`src/rtl/seq_addsub_n_if.sv`:
```
// seq_addsub_n_if: operand/result bundle for the digit-serial add/subtract unit.
//   start, mode, a, b, bin : request side (driven by the master)
//   busy, done, result,
//   cout, ovf              : status/result side (driven by the unit)
// W must match the W of the seq_addsub_n instance it is connected to.
interface seq_addsub_n_if #(
    parameter int W = 32
);
    logic         start;
    logic         mode;
    logic [W-1:0] a;
    logic [W-1:0] b;
    logic         bin;
    logic         busy;
    logic         done;
    logic [W-1:0] result;
    logic         cout;
    logic         ovf;

    modport master (
        output start, mode, a, b, bin,
        input  busy, done, result, cout, ovf
    );

    modport slave (
        input  start, mode, a, b, bin,
        output busy, done, result, cout, ovf
    );
endinterface

```
`src/rtl/seq_addsub_n.sv`:
```
// seq_addsub_n: digit-serial add/subtract unit, D bits per clock over N=W/D cycles.
// Ports:
//   clk : rising-edge clock
//   rst : synchronous active-high reset
//   bus : seq_addsub_n_if.slave
//         start/mode/a/b/bin sampled in IDLE only (mode 1 = add, 0 = subtract)
//         busy high while running, done one-cycle pulse N cycles after accept,
//         result/cout/ovf valid at done and held until the next accepted start
module seq_addsub_n #(
    parameter int W = 32,
    parameter int D = 8
) (
    input  logic          clk,
    input  logic          rst,
    seq_addsub_n_if.slave bus
);
    localparam int N  = W / D;
    localparam int CW = (N > 1) ? $clog2(N) : 1;

    typedef enum logic {IDLE, RUN} state_t;

    state_t        state_q, state_d;
    logic [W-1:0]  a_q, a_d;
    logic [W-1:0]  b_q, b_d;
    logic          mode_q, mode_d;
    logic          carry_q, carry_d;
    logic [CW-1:0] cnt_q, cnt_d;
    logic [W-1:0]  result_q, result_d;
    logic          busy_q, busy_d;
    logic          done_q, done_d;
    logic          cout_q, cout_d;
    logic          ovf_q, ovf_d;

    logic [D-1:0]  a_dig, b_dig;
    logic [D:0]    dig_w;

    always_comb begin
        state_d  = state_q;
        a_d      = a_q;
        b_d      = b_q;
        mode_d   = mode_q;
        carry_d  = carry_q;
        cnt_d    = cnt_q;
        result_d = result_q;
        busy_d   = busy_q;
        done_d   = 1'b0;
        cout_d   = cout_q;
        ovf_d    = ovf_q;

        a_dig = a_q[int'(cnt_q) * D +: D];
        b_dig = b_q[int'(cnt_q) * D +: D];
        // Bit D of the (D+1)-bit add is the carry; for subtract it goes high
        // exactly when the digit difference is negative, i.e. the borrow.
        if (mode_q) begin
            dig_w = {1'b0, a_dig} + {1'b0, b_dig} + {{D{1'b0}}, carry_q};
        end else begin
            dig_w = {1'b0, a_dig} - {1'b0, b_dig} - {{D{1'b0}}, carry_q};
        end

        unique case (state_q)
            IDLE: begin
                if (bus.start) begin
                    a_d     = bus.a;
                    b_d     = bus.b;
                    mode_d  = bus.mode;
                    carry_d = bus.bin;
                    cnt_d   = '0;
                    busy_d  = 1'b1;
                    state_d = RUN;
                end
            end
            RUN: begin
                result_d[int'(cnt_q) * D +: D] = dig_w[D-1:0];
                carry_d = dig_w[D];
                cnt_d   = cnt_q + 1'b1;
                if (cnt_q == CW'(N - 1)) begin
                    state_d = IDLE;
                    cnt_d   = '0;
                    busy_d  = 1'b0;
                    done_d  = 1'b1;
                    cout_d  = dig_w[D];
                    // MSB digit is written this cycle, so use result_d.
                    if (mode_q) begin
                        ovf_d = (a_q[W-1] == b_q[W-1]) && (result_d[W-1] != a_q[W-1]);
                    end else begin
                        ovf_d = (a_q[W-1] != b_q[W-1]) && (result_d[W-1] != a_q[W-1]);
                    end
                end
            end
            default: state_d = IDLE;
        endcase
    end

    always_ff @(posedge clk) begin
        if (rst) begin
            state_q  <= IDLE;
            a_q      <= '0;
            b_q      <= '0;
            mode_q   <= 1'b0;
            carry_q  <= 1'b0;
            cnt_q    <= '0;
            result_q <= '0;
            busy_q   <= 1'b0;
            done_q   <= 1'b0;
            cout_q   <= 1'b0;
            ovf_q    <= 1'b0;
        end else begin
            state_q  <= state_d;
            a_q      <= a_d;
            b_q      <= b_d;
            mode_q   <= mode_d;
            carry_q  <= carry_d;
            cnt_q    <= cnt_d;
            result_q <= result_d;
            busy_q   <= busy_d;
            done_q   <= done_d;
            cout_q   <= cout_d;
            ovf_q    <= ovf_d;
        end
    end

    assign bus.busy   = busy_q;
    assign bus.done   = done_q;
    assign bus.result = result_q;
    assign bus.cout   = cout_q;
    assign bus.ovf    = ovf_q;
endmodule

```
`src/flat_wrapper.sv`:
```
// flat-port wrapper written by rule: the top's interface ports become plain ports
module seq_addsub_n_flat 
#(
    parameter int W = 32,
    parameter int D = 8
)
  (clk, rst, bus_start, bus_mode, bus_a, bus_b, bus_bin, bus_busy, bus_done, bus_result, bus_cout, bus_ovf);
  seq_addsub_n_if #(.W(W)) bus_i ();
  input  logic clk;
  input  logic rst;
  input wire logic [$bits(bus_i.start)-1:0] bus_start;
  input wire logic [$bits(bus_i.mode)-1:0] bus_mode;
  input wire logic [$bits(bus_i.a)-1:0] bus_a;
  input wire logic [$bits(bus_i.b)-1:0] bus_b;
  input wire logic [$bits(bus_i.bin)-1:0] bus_bin;
  output wire logic [$bits(bus_i.busy)-1:0] bus_busy;
  output wire logic [$bits(bus_i.done)-1:0] bus_done;
  output wire logic [$bits(bus_i.result)-1:0] bus_result;
  output wire logic [$bits(bus_i.cout)-1:0] bus_cout;
  output wire logic [$bits(bus_i.ovf)-1:0] bus_ovf;
  assign bus_i.start = bus_start;
  assign bus_i.mode = bus_mode;
  assign bus_i.a = bus_a;
  assign bus_i.b = bus_b;
  assign bus_i.bin = bus_bin;
  assign bus_busy = bus_i.busy;
  assign bus_done = bus_i.done;
  assign bus_result = bus_i.result;
  assign bus_cout = bus_i.cout;
  assign bus_ovf = bus_i.ovf;
  seq_addsub_n #(.W(W), .D(D)) u_core (.clk(clk), .rst(rst), .bus(bus_i));
endmodule
```
`config.mk`:
```
export PLATFORM = asap7
export DESIGN_NAME = seq_addsub_n_flat
export DESIGN_NICKNAME = d
export VERILOG_FILES = /design/src/rtl/seq_addsub_n_if.sv /design/src/rtl/seq_addsub_n.sv /design/src/flat_wrapper.sv
export SDC_FILE = /design/constraint.sdc
export NUM_CORES = 1
export LEC_CHECK = 0
export BUFFER_PORTS_ARGS = -buffer_cell BUFx2_ASAP7_75t_R
export CORE_MARGIN = 2.5
export CORE_UTILIZATION = 40
export CORNER = TC
export DETAILED_ROUTE_END_ITERATION = 8
export GPL_ROUTABILITY_DRIVEN = 0
export PLACE_DENSITY = 0.64
export SYNTH_ARGS = -nofsm -noshare
export SYNTH_HDL_FRONTEND = slang
export SYNTH_SLANG_ARGS = --single-unit
```
`constraint.sdc`:
```
# times in ps, capacitances in fF
create_clock -name clk -period 540 [get_ports clk]
set_input_delay 54 -clock clk [delete_from_list [all_inputs] [get_ports clk]]
set_output_delay 54 -clock clk [all_outputs]
set_load 1 [all_outputs]
```
== Yosys cells after proc, flatten, opt, wreduce, memory -nomap -nowiden ==
Index checks and enable logic that the tools add are counted.

* Register bits: 105
* Input port bits: 69
* Output and inout bits: 36
* Logic and storage cells: 49

* Add/sub/neg operators: 6
* Equality and inequality tests: 6
* Shifts and indexed selects: 4
* Multiplexer cells: 15
* Bitwise operators: 1
* Reduce and logical (&&, ||, !) cells: 6

{| class="wikitable"
|+ Operators by type and width
! operator !! number
|-
| 32-bit by 6-bit variable part select with 8-bit output || 2
|-
| 5-bit negation with 33-bit output || 1
|-
| 8-bit by 33-bit variable shift with 32-bit output, first input constant || 1
|-
| 8-bit by 33-bit variable part select with 32-bit output || 1
|-
| 32-bit bitwise mux || 1
|-
| 8-bit by 8-bit adder with 9-bit output || 1
|-
| 9-bit by 1-bit adder with 9-bit output || 1
|-
| 9-bit two-way mux || 1
|-
| 8-bit by 8-bit subtractor with 9-bit output || 1
|-
| 9-bit by 1-bit subtractor with 9-bit output || 1
|-
| 1-bit two-way mux || 7
|-
| 1-bit case mux with 2 select lines || 3
|-
| 2-bit AND reduction || 3
|-
| 2-bit two-way mux || 2
|-
| 2-bit != test, second input constant || 2
|-
| 2-bit case mux with 2 select lines || 1
|-
| 2-bit by 1-bit adder with 2-bit output, second input constant || 1
|-
| 2-bit equality test, second input constant || 1
|-
| 1-bit logical AND || 2
|-
| 1-bit != test || 2
|-
| 2-bit OR reduction || 1
|-
| 1-bit equality test || 1
|-
| 1-bit NOT || 1
|}

== Depth between registers and ports, before layout ==
Gate-level depths: netlist (run 1).

* Depth in word-level cells: 9
* Depth in mapped cells: 16
* Depth with buffers taken out: 13

== Worst setup path before layout (run 1) ==
Ideal clock, no wire load.

* Path type: register to register
* Start: register u_core.cnt_q[0]
* End: register u_core.ovf_q (netlist: u_core.bus.ovf)
* Setup time: 19.6 ps
* Arrival: 487.8 ps
* Required time: 520.4 ps
* Slack: 32.6 ps
* Stages on the path, launching flop included: 15
* Buffers on the path: 3
* Period minus slack after synthesis: 507.4 ps
* Cells stage by stage: DFFHQNx1 -> BUFx6f -> BUFx2 -> BUFx2 -> NAND2x1 -> OA211x2 -> AO21x1 -> FAx1 -> FAx1 -> AO221x1 -> AOI221x1 -> OA33x2 -> OA21x2 -> AND5x1 -> AO211x2

* Cells in the longest elaborated chain, start to end: 9
* Elaborated cells between the ends (all ways): 17
* Those cells by class: add/sub (5); eq/ne (2); shift (4); mux (3); reduce/logical (3)

{| class="wikitable"
|+ Ends and longest elaborated chain
! item !! RTL line !! RTL
|-
| from (decl) || seq_addsub_n.sv:27 || <nowiki>logic [CW-1:0] cnt_q, cnt_d;</nowiki>
|-
| from (signal assigned) || seq_addsub_n.sv:113 || <nowiki>cnt_q <= cnt_d;</nowiki>
|-
| 32-bit by 6-bit variable part select with 8-bit output (on tied branches) || seq_addsub_n.sv:50, seq_addsub_n.sv:51 ||
|-
| 8-bit by 8-bit subtractor with 9-bit output or 8-bit by 8-bit adder with 9-bit output (tied branches) || seq_addsub_n.sv:57, seq_addsub_n.sv:55 ||
|-
| 9-bit by 1-bit subtractor with 9-bit output or 9-bit by 1-bit adder with 9-bit output (tied branches) || seq_addsub_n.sv:57, seq_addsub_n.sv:55 ||
|-
| 9-bit two-way mux || seq_addsub_n.sv:54 || <nowiki>if (mode_q) begin</nowiki>
|-
| 8-bit by 33-bit variable part select with 32-bit output || seq_addsub_n.sv:73 || <nowiki>result_d[int'(cnt_q) * D +: D] = dig_w[D-1:0];</nowiki>
|-
| 32-bit bitwise mux || seq_addsub_n.sv:73 ||
|-
| 1-bit != test || seq_addsub_n.sv:84, seq_addsub_n.sv:86 ||
|-
| 1-bit logical AND (on tied branches) || seq_addsub_n.sv:86, seq_addsub_n.sv:84 ||
|-
| 1-bit two-way mux || seq_addsub_n.sv:83 || <nowiki>if (mode_q) begin</nowiki>
|-
| to (signal assigned) || seq_addsub_n.sv:118 || <nowiki>ovf_q <= ovf_d;</nowiki>
|-
| to (decl) || seq_addsub_n.sv:32 || <nowiki>logic ovf_q, ovf_d;</nowiki>
|}

Parallel ways exist; a longest one is shown, timed or not.
A chain may end at the register's enable or synchronous reset.

== Worst setup path in the final report (run 1) ==
* Start: register u_core.cnt_q[0]
* End: register u_core.result_q[4] (netlist: u_core.bus.result[4])

* Cells in the longest elaborated chain, start to end: 6
* Elaborated cells between the ends (all ways): 11
* Those cells by class: add/sub (5); shift (4); mux (2)

{| class="wikitable"
|+ Ends and longest elaborated chain
! item !! RTL line !! RTL
|-
| 32-bit by 6-bit variable part select with 8-bit output (on tied branches) || seq_addsub_n.sv:50, seq_addsub_n.sv:51 ||
|-
| 8-bit by 8-bit subtractor with 9-bit output or 8-bit by 8-bit adder with 9-bit output (tied branches) || seq_addsub_n.sv:57, seq_addsub_n.sv:55 ||
|-
| 9-bit by 1-bit subtractor with 9-bit output or 9-bit by 1-bit adder with 9-bit output (tied branches) || seq_addsub_n.sv:57, seq_addsub_n.sv:55 ||
|-
| 9-bit two-way mux || seq_addsub_n.sv:54 ||
|-
| 8-bit by 33-bit variable part select with 32-bit output || seq_addsub_n.sv:73 ||
|-
| 32-bit bitwise mux * || seq_addsub_n.sv:73 ||
|-
| to (signal assigned) || seq_addsub_n.sv:114 || <nowiki>result_q <= result_d;</nowiki>
|-
| to (decl) || seq_addsub_n.sv:28 || <nowiki>logic [W-1:0] result_q, result_d;</nowiki>
|}

Mark *: on every way between the ends. The rest lies on a longest branch, timed or not.

==> results.py, run 1 <==
metrics = {
    "cts": {
        "cts_resized": 0,
        "clock-sinks": 105,
        "cts_buffers": 9,
        "cts_tree": "done",
        "cts_setup_buffers": 0,
        "clock_path_buffers": 2,
        "cts_root_buf": "BUFx4",
        "clk_pin_slew_ps": 34,
        "clock_latency_ps": 69,
        "ctsHoldBuffers": 0,
        "ctsHtreeMaxLevel": 3,
    },
    "finish": {
        "fin_cells": 793,
        "drive_above_1_share_pct": 47.3,
        "syn_to_final_growth_pct": 12.7,
        "diodes": 0,
        "nets": 760,
    },
    "synthesis": {
        "ys_ff_latch": 105,
        "syn_area_um2": 80.9,
        "async_reset_ff_share_pct": 0,
        "yosysWarnings": 1,
        "yosysSeqAreaShare_pct": 37.9,
        "synth-main-ff-cell": "DFFHQNx1",
        "synth.distinct_cells": 41,
        "syn_avg_cell_area_um2": 0.132,
        "synth_cells": 611,
        "synth_nets": 685,
    },
    "detailed_routing": {
        "wl_per_cell_um": 2.30,
        "m2_length_um": 680,
        "num_vias": 5510,
        "ant_nets": 0,
        "wl_m3_um": 805,
        "drc": 0,
        "route.m4.wl_um": 229,
        "drt_pass1_iterations": 4,
        "wl_mm": 1.82,
        "initialDrtViolationCount": 160,
        "vias_per_cell": 6.95,
    },
    "sta": {
        "finalCriticalPeriod_ps": 477,
        "clock-skew-final_ps": 5.55,
        "max_slew_margin_pct": 8.85,
        "final-setup-viol-count": 0,
        "finalSetupTns_ps": 0,
        "fin_crit_sh_pct": 88.4,
        "fmax_mhz": 2100,
        "final_max_slew_viol_count": 0,
        "rsz0062_at_grt": "no",
        "hold_viol": 0,
        "worst_slew_pin_slew_ps": 292,
    },
    "pwr": {
        "p_leak_nw": 76.0,
        "ir_drop_v": 0.00200,
        "powerDensity_nw_per_um2": 6490,
        "power_mw": 0.592,
    },
    "critical_path": {
        "crit_start": "u_core.cnt_q[0]",
        "r2r_start": "u_core.cnt_q[0]",
        "worstPathRequired_ps": 595,
        "path_max_fanout": 44,
        "crit_end": "u_core.bus.result[4]",
        "r2r-end": "u_core.bus.result[4]",
        "crit_arrival_ps": 533,
        "worstRegToRegCells": 14,
        "r2r_setup_slack_ps": 63,
        "crit_path_end_kind": "flop",
        "crit_type": "flop to flop",
        "critPathLaunchType": "flop",
    },
    "placement": {
        "numPortBuffers": 104,
        "dp_hpwl_mm": 1.44,
        "placed_cells": 777,
    },
    "status": {
        "status": "completed",
    },
    "die": {
        "core_area_um2": 195,
        "ios": 105,
        "die_width_um": 19.2,
        "die_area_um2": 369,
        "die_height_um": 19.2,
        "num_rows": 51,
        "start_util_pct": 41.5,
    },
    "flow_run": {
        "maxCapViolCount": 0,
    },
    "global_routing": {
        "track_usage_pct": 5.91,
        "grt_pass1_wl_mm": 2.77,
        "grt_pass1_vias": 5267,
        "use_m4_pct": 3.69,
        "grt_overflow": 0,
        "use_m3_pct": 10.7,
        "grt_max_degree": 87,
        "top_usage_layer": "M2",
        "use_m2_pct": 12.3,
    },
    "min_path": {
        "holdCritPathClass": "primary input to flop",
    },
}
==> cell usage after synthesis, drive strengths merged, types with 7 or more instances <==
library cell  number  area, um2
OR2               16       1.49
AOI211            10       1.75
XNOR2              8       1.30
DFFHQN           105       30.6
BUF               50       3.85
AND2              30       2.62
INV               68       3.06
AO21              18       1.57
OA21               7      0.714
OAI21              8      0.933
OA211            107       12.5
AO211             12       2.80
NOR2              11      0.962
NAND2            108       9.45
==> placed cells by master (no fill, tap or decap), types with 7 or more instances in the layout <==
cell type / synthesis / routed
NOR2x1: 11 / 11
BUFx4: 0 / 9
DFFHQNx1: 105 / 104
AO211x2: 12 / 12
XNOR2x2: 7 / 7
BUFx2: 42 / 104
AND2x2: 30 / 30
INVx1: 65 / 64
NAND2x1: 108 / 108
OA211x2: 107 / 107
OR2x2: 15 / 15
AO21x1: 18 / 18
BUFx3: 6 / 8
OAI21x1: 8 / 8
AOI211x1: 10 / 10
OA21x2: 7 / 7
==> routing by layer <==
layer	up-vias	part of all wire, %
M3	292	44
M7	-	0
M1	2225	-
M2	2928	37
M5	0	5.8
M4	65	13
M6	0	0
==> worst min path at each step <==
stage	start	endpoint	slack, ps	depth (start not counted)
3_3_place_gp	u_core.bus.result[26]	u_core.bus.result[26]	53	1
2_1_floorplan	u_core.bus.result[26]	u_core.bus.result[26]	51	1
6_report	rst	u_core.bus.result[21]	9	2
3_5_place_dp	u_core.bus.result[28]	u_core.bus.result[28]	54	1
4_1_cts	rst	u_core.bus.result[22]	5	2
5_1_grt	rst	u_core.bus.result[21]	4	2
==> critical path, stage by stage, from the launching register on <==
cell      delay [ps]
DFFHQNx2          72
BUFx6f            37
OR2x2             38
OAI21x1            9
AOI21x1           18
INVx1             20
FAx1              33
OA221x2           47
AO21x1            28
FAx1              23
AND2x2            26
AO21x1            17
XOR2x2            35
NAND2x1           17
OA211x2           28
==> final cells by class <==
cell class / instances / area, um2
Fill cell: 980 / 104
Multi-Input combinational cell: 388 / 43.3
Sequential cell: 105 / 30.6
Timing Repair Buffer: 114 / 8.57
Inverter: 68 / 3.08
Tap cell: 102 / 2.97
Clock buffer: 11 / 1.56
Clock inverter: 5 / 0.977
==> where the power goes <==
group	switching (mW)	internal (mW)	total, mW
Combinational	0.0910	0.0881	0.179
Sequential	0.0131	0.249	0.262
Clock	0.0867	0.0636	0.150
==> per-stage QoR <==
| step | instance area (um2) | setup slack, ps | hold WS [ps] | utilization (%) |
|---|---|---|---|---|
| after global placement | 88.6 | 75.9 | 53.3 | 45.5 |
| final | 91.1 | 62.8 | 9.10 | 46.8 |
| after CTS | 91.1 | 64.3 | 5.43 | 46.8 |
| after global routing | 91.1 | 49.2 | 4.40 | 46.8 |
| after detailed placement | 88.6 | 65.1 | 54.0 | 45.5 |
| after floorplan | 80.9 | 32.6 | 50.8 | - |
==> cell families (layout without fill, tap and decap cells) <==
kind of cell               after synthesis  after routing  share of synthesized area [%]
AOI/OAI and AO/OA                      185            185                           29.2
xor gates and xnor gates                12             12                           2.40
adders and majority gates               11             11                           2.24
buffers and inverters                  118            198                           8.55
DFF                                    105            105                           37.9
and+or+nand+nor                        180            180                           19.8
==> registers in the layout (all words and copies together), names as in the netlist <==
name and cells:
u_core.b_q 32, u_core.bus.busy 1, u_core.carry_q 1, u_core.cnt_q 2, u_core.bus.result 32, u_core.bus.done 1
u_core.bus.ovf 1, u_core.a_q 32, u_core.state_q 1, u_core.bus.cout 1, u_core.mode_q 1
No activity file was read; power rests on OpenSTA's default activity.
==> run 2, diff against run 1 <==
Settings changed: CORE_UTILIZATION 40 to 57, PLACE_DENSITY 0.64 to 0.84.
==> results.py, run 2 (same netlist as run 1, synthesis figures left out) <==
metrics = {
    "status": {
        "status": "completed",
    },
    "finish": {
        "mostFrequentLayoutCell": "NAND2x1",
        "nets": 758,
        "fillers": 732,
        "multi_input_area_um2": 43.3,
        "syn_to_final_growth_pct": 11.0,
        "drive_above_1_share_pct": 47.2,
        "regArea_um2": 30.6,
        "diodes": 0,
        "layout_common_cells": "NAND2x1, OA211x2, BUFx2",
    },
    "cts": {
        "clock-sinks": 105,
        "cts_resized": 0,
        "cts_buffers": 9,
        "cts_setup_buffers": 0,
        "clk_pin_slew_ps": 32,
        "cts_tree": "done",
        "ctsHtreeMaxLevel": 3,
        "clock_latency_ps": 67,
        "clock_path_buffers": 2,
        "cts_root_buf": "BUFx4",
        "ctsHoldBuffers": 0,
    },
    "sta": {
        "finalSetupTns_ps": 0,
        "final_max_slew_viol_count": 0,
        "worst_slack_ps": 45.6,
        "holdWs_ps": 9.97,
        "worst_slew_pin_slew_ps": 275,
        "finalCriticalPeriod_ps": 494,
        "rsz0062_at_grt": "no",
        "fmax_mhz": 2020,
        "max_slew_margin_pct": 14.0,
        "hold_viol": 0,
        "final-setup-viol-count": 0,
        "fin_crit_sh_pct": 91.6,
        "clock-skew-final_ps": 5.43,
    },
    "pwr": {
        "p_leak_nw": 75.2,
        "ir_drop_v": 0.00293,
        "power_mw": 0.564,
        "powerDensity_nw_per_um2": 6280,
    },
    "detailed_routing": {
        "ant_nets": 0,
        "route.m4.wl_um": 203,
        "vias_per_cell": 7.21,
        "drc": 0,
        "wl_mm": 1.67,
        "initialDrtViolationCount": 191,
        "num_vias": 5588,
        "wl_per_cell_um": 2.15,
        "drt_pass1_iterations": 4,
        "m2_length_um": 611,
        "wl_m3_um": 750,
        "topRoutingLayerUsed": "M5",
    },
    "critical_path": {
        "slowest_delay_ps": 89,
        "path_max_fanout": 18,
        "crit_type": "flop to flop",
        "crit_path_end_kind": "flop",
        "path_cells": "BUFx6f, BUFx3, AND2x2, AO211x2, AND2x2, FAx1, AO221x1, AOI221x1, OR4x1, NAND3x1, AND5x1, AO211x2",
        "critPathLaunchType": "flop",
        "worstPathRequired_ps": 594,
        "crit_slowest_cell": "DFFHQNx2",
        "crit_arrival_ps": 548,
    },
    "die": {
        "core_area_um2": 137,
        "die_area_um2": 286,
        "die_width_um": 16.9,
        "num_rows": 43,
        "ios": 105,
        "die_height_um": 16.9,
        "start_util_pct": 58.9,
    },
    "flow_run": {
        "maxCapViolCount": 0,
    },
    "min_path": {
        "holdCritPathClass": "primary input to flop",
    },
    "global_routing": {
        "grt_pass1_wl_mm": 2.63,
        "grt_pass1_vias": 5329,
        "track_usage_pct": 7.03,
        "grt_overflow": 0,
        "grt_max_degree": 109,
    },
    "placement": {
        "dp_hpwl_mm": 1.32,
        "dp_slack_ps": 49.1,
        "numPortBuffers": 104,
    },
}
[run 2: cell types whose count changed in the layout (fill, tap and decap cells not counted), sizes merged]
cell     change
INV          -2
CKINVDC      -2
BUF          +2
[run 2: where the power goes]
| group | total [mW] | switching (mW) | internal, mW |
|---|---|---|---|
| registers | 0.263 | 0.0138 | 0.249 |
| clock network | 0.123 | 0.0715 | 0.0513 |
| logic | 0.178 | 0.0887 | 0.0890 |
| total | 0.564 | 0.174 | 0.390 |
[run 2: layout make-up]
class                           count  area share (%)
Tap cell                           86            2.79
Clock inverter                      1           0.130
Timing Repair Buffer              112            9.49
Clock buffer                       15            1.75
Inverter                           68            3.43
Sequential cell                   105            34.1
Multi-Input combinational cell    388            48.3
[run 2: layer usage]
| layer | GRT usage [%] | vias up |
|---|---|---|
| M7 | 0 | - |
| M5 | 2.95 | 0 |
| M4 | 4.00 | 66 |
| M1 | - | 2220 |
| M2 | 14.3 | 2985 |
| M3 | 13.2 | 317 |
| M6 | 0 | 0 |
[run 2: critical path: cells and delay by family (launching register included)]
family,cells,cell delay [ps]
adder cells (fa/ha/maj),1,32
AO/OA/AOI/OAI,4,117
flip-flops,1,89
AND/OR/NAND/NOR,5,166
buffers and inverters,2,73
[run 2: worst paths after layout]
kind | from | endpoint | slack, ps | cells past startpoint
hold reg to reg | u_core.bus.result[30] | u_core.bus.result[30] | 53 | 1
setup / recovery | u_core.cnt_q[0] | u_core.bus.ovf | 46 | 12
setup reg to reg | u_core.cnt_q[0] | u_core.bus.ovf | 46 | 12
hold / removal | rst | u_core.bus.result[5] | 10 | 2
[run 2: stage by stage]
step	area, um2	utilization (%)	cells
final	89.8	65.4	775
after global routing	89.8	65.4	775
after CTS	89.8	65.4	775
after detailed placement	88.1	64.1	759
after global placement	88.1	64.1	759
after floorplan	80.9	-	611
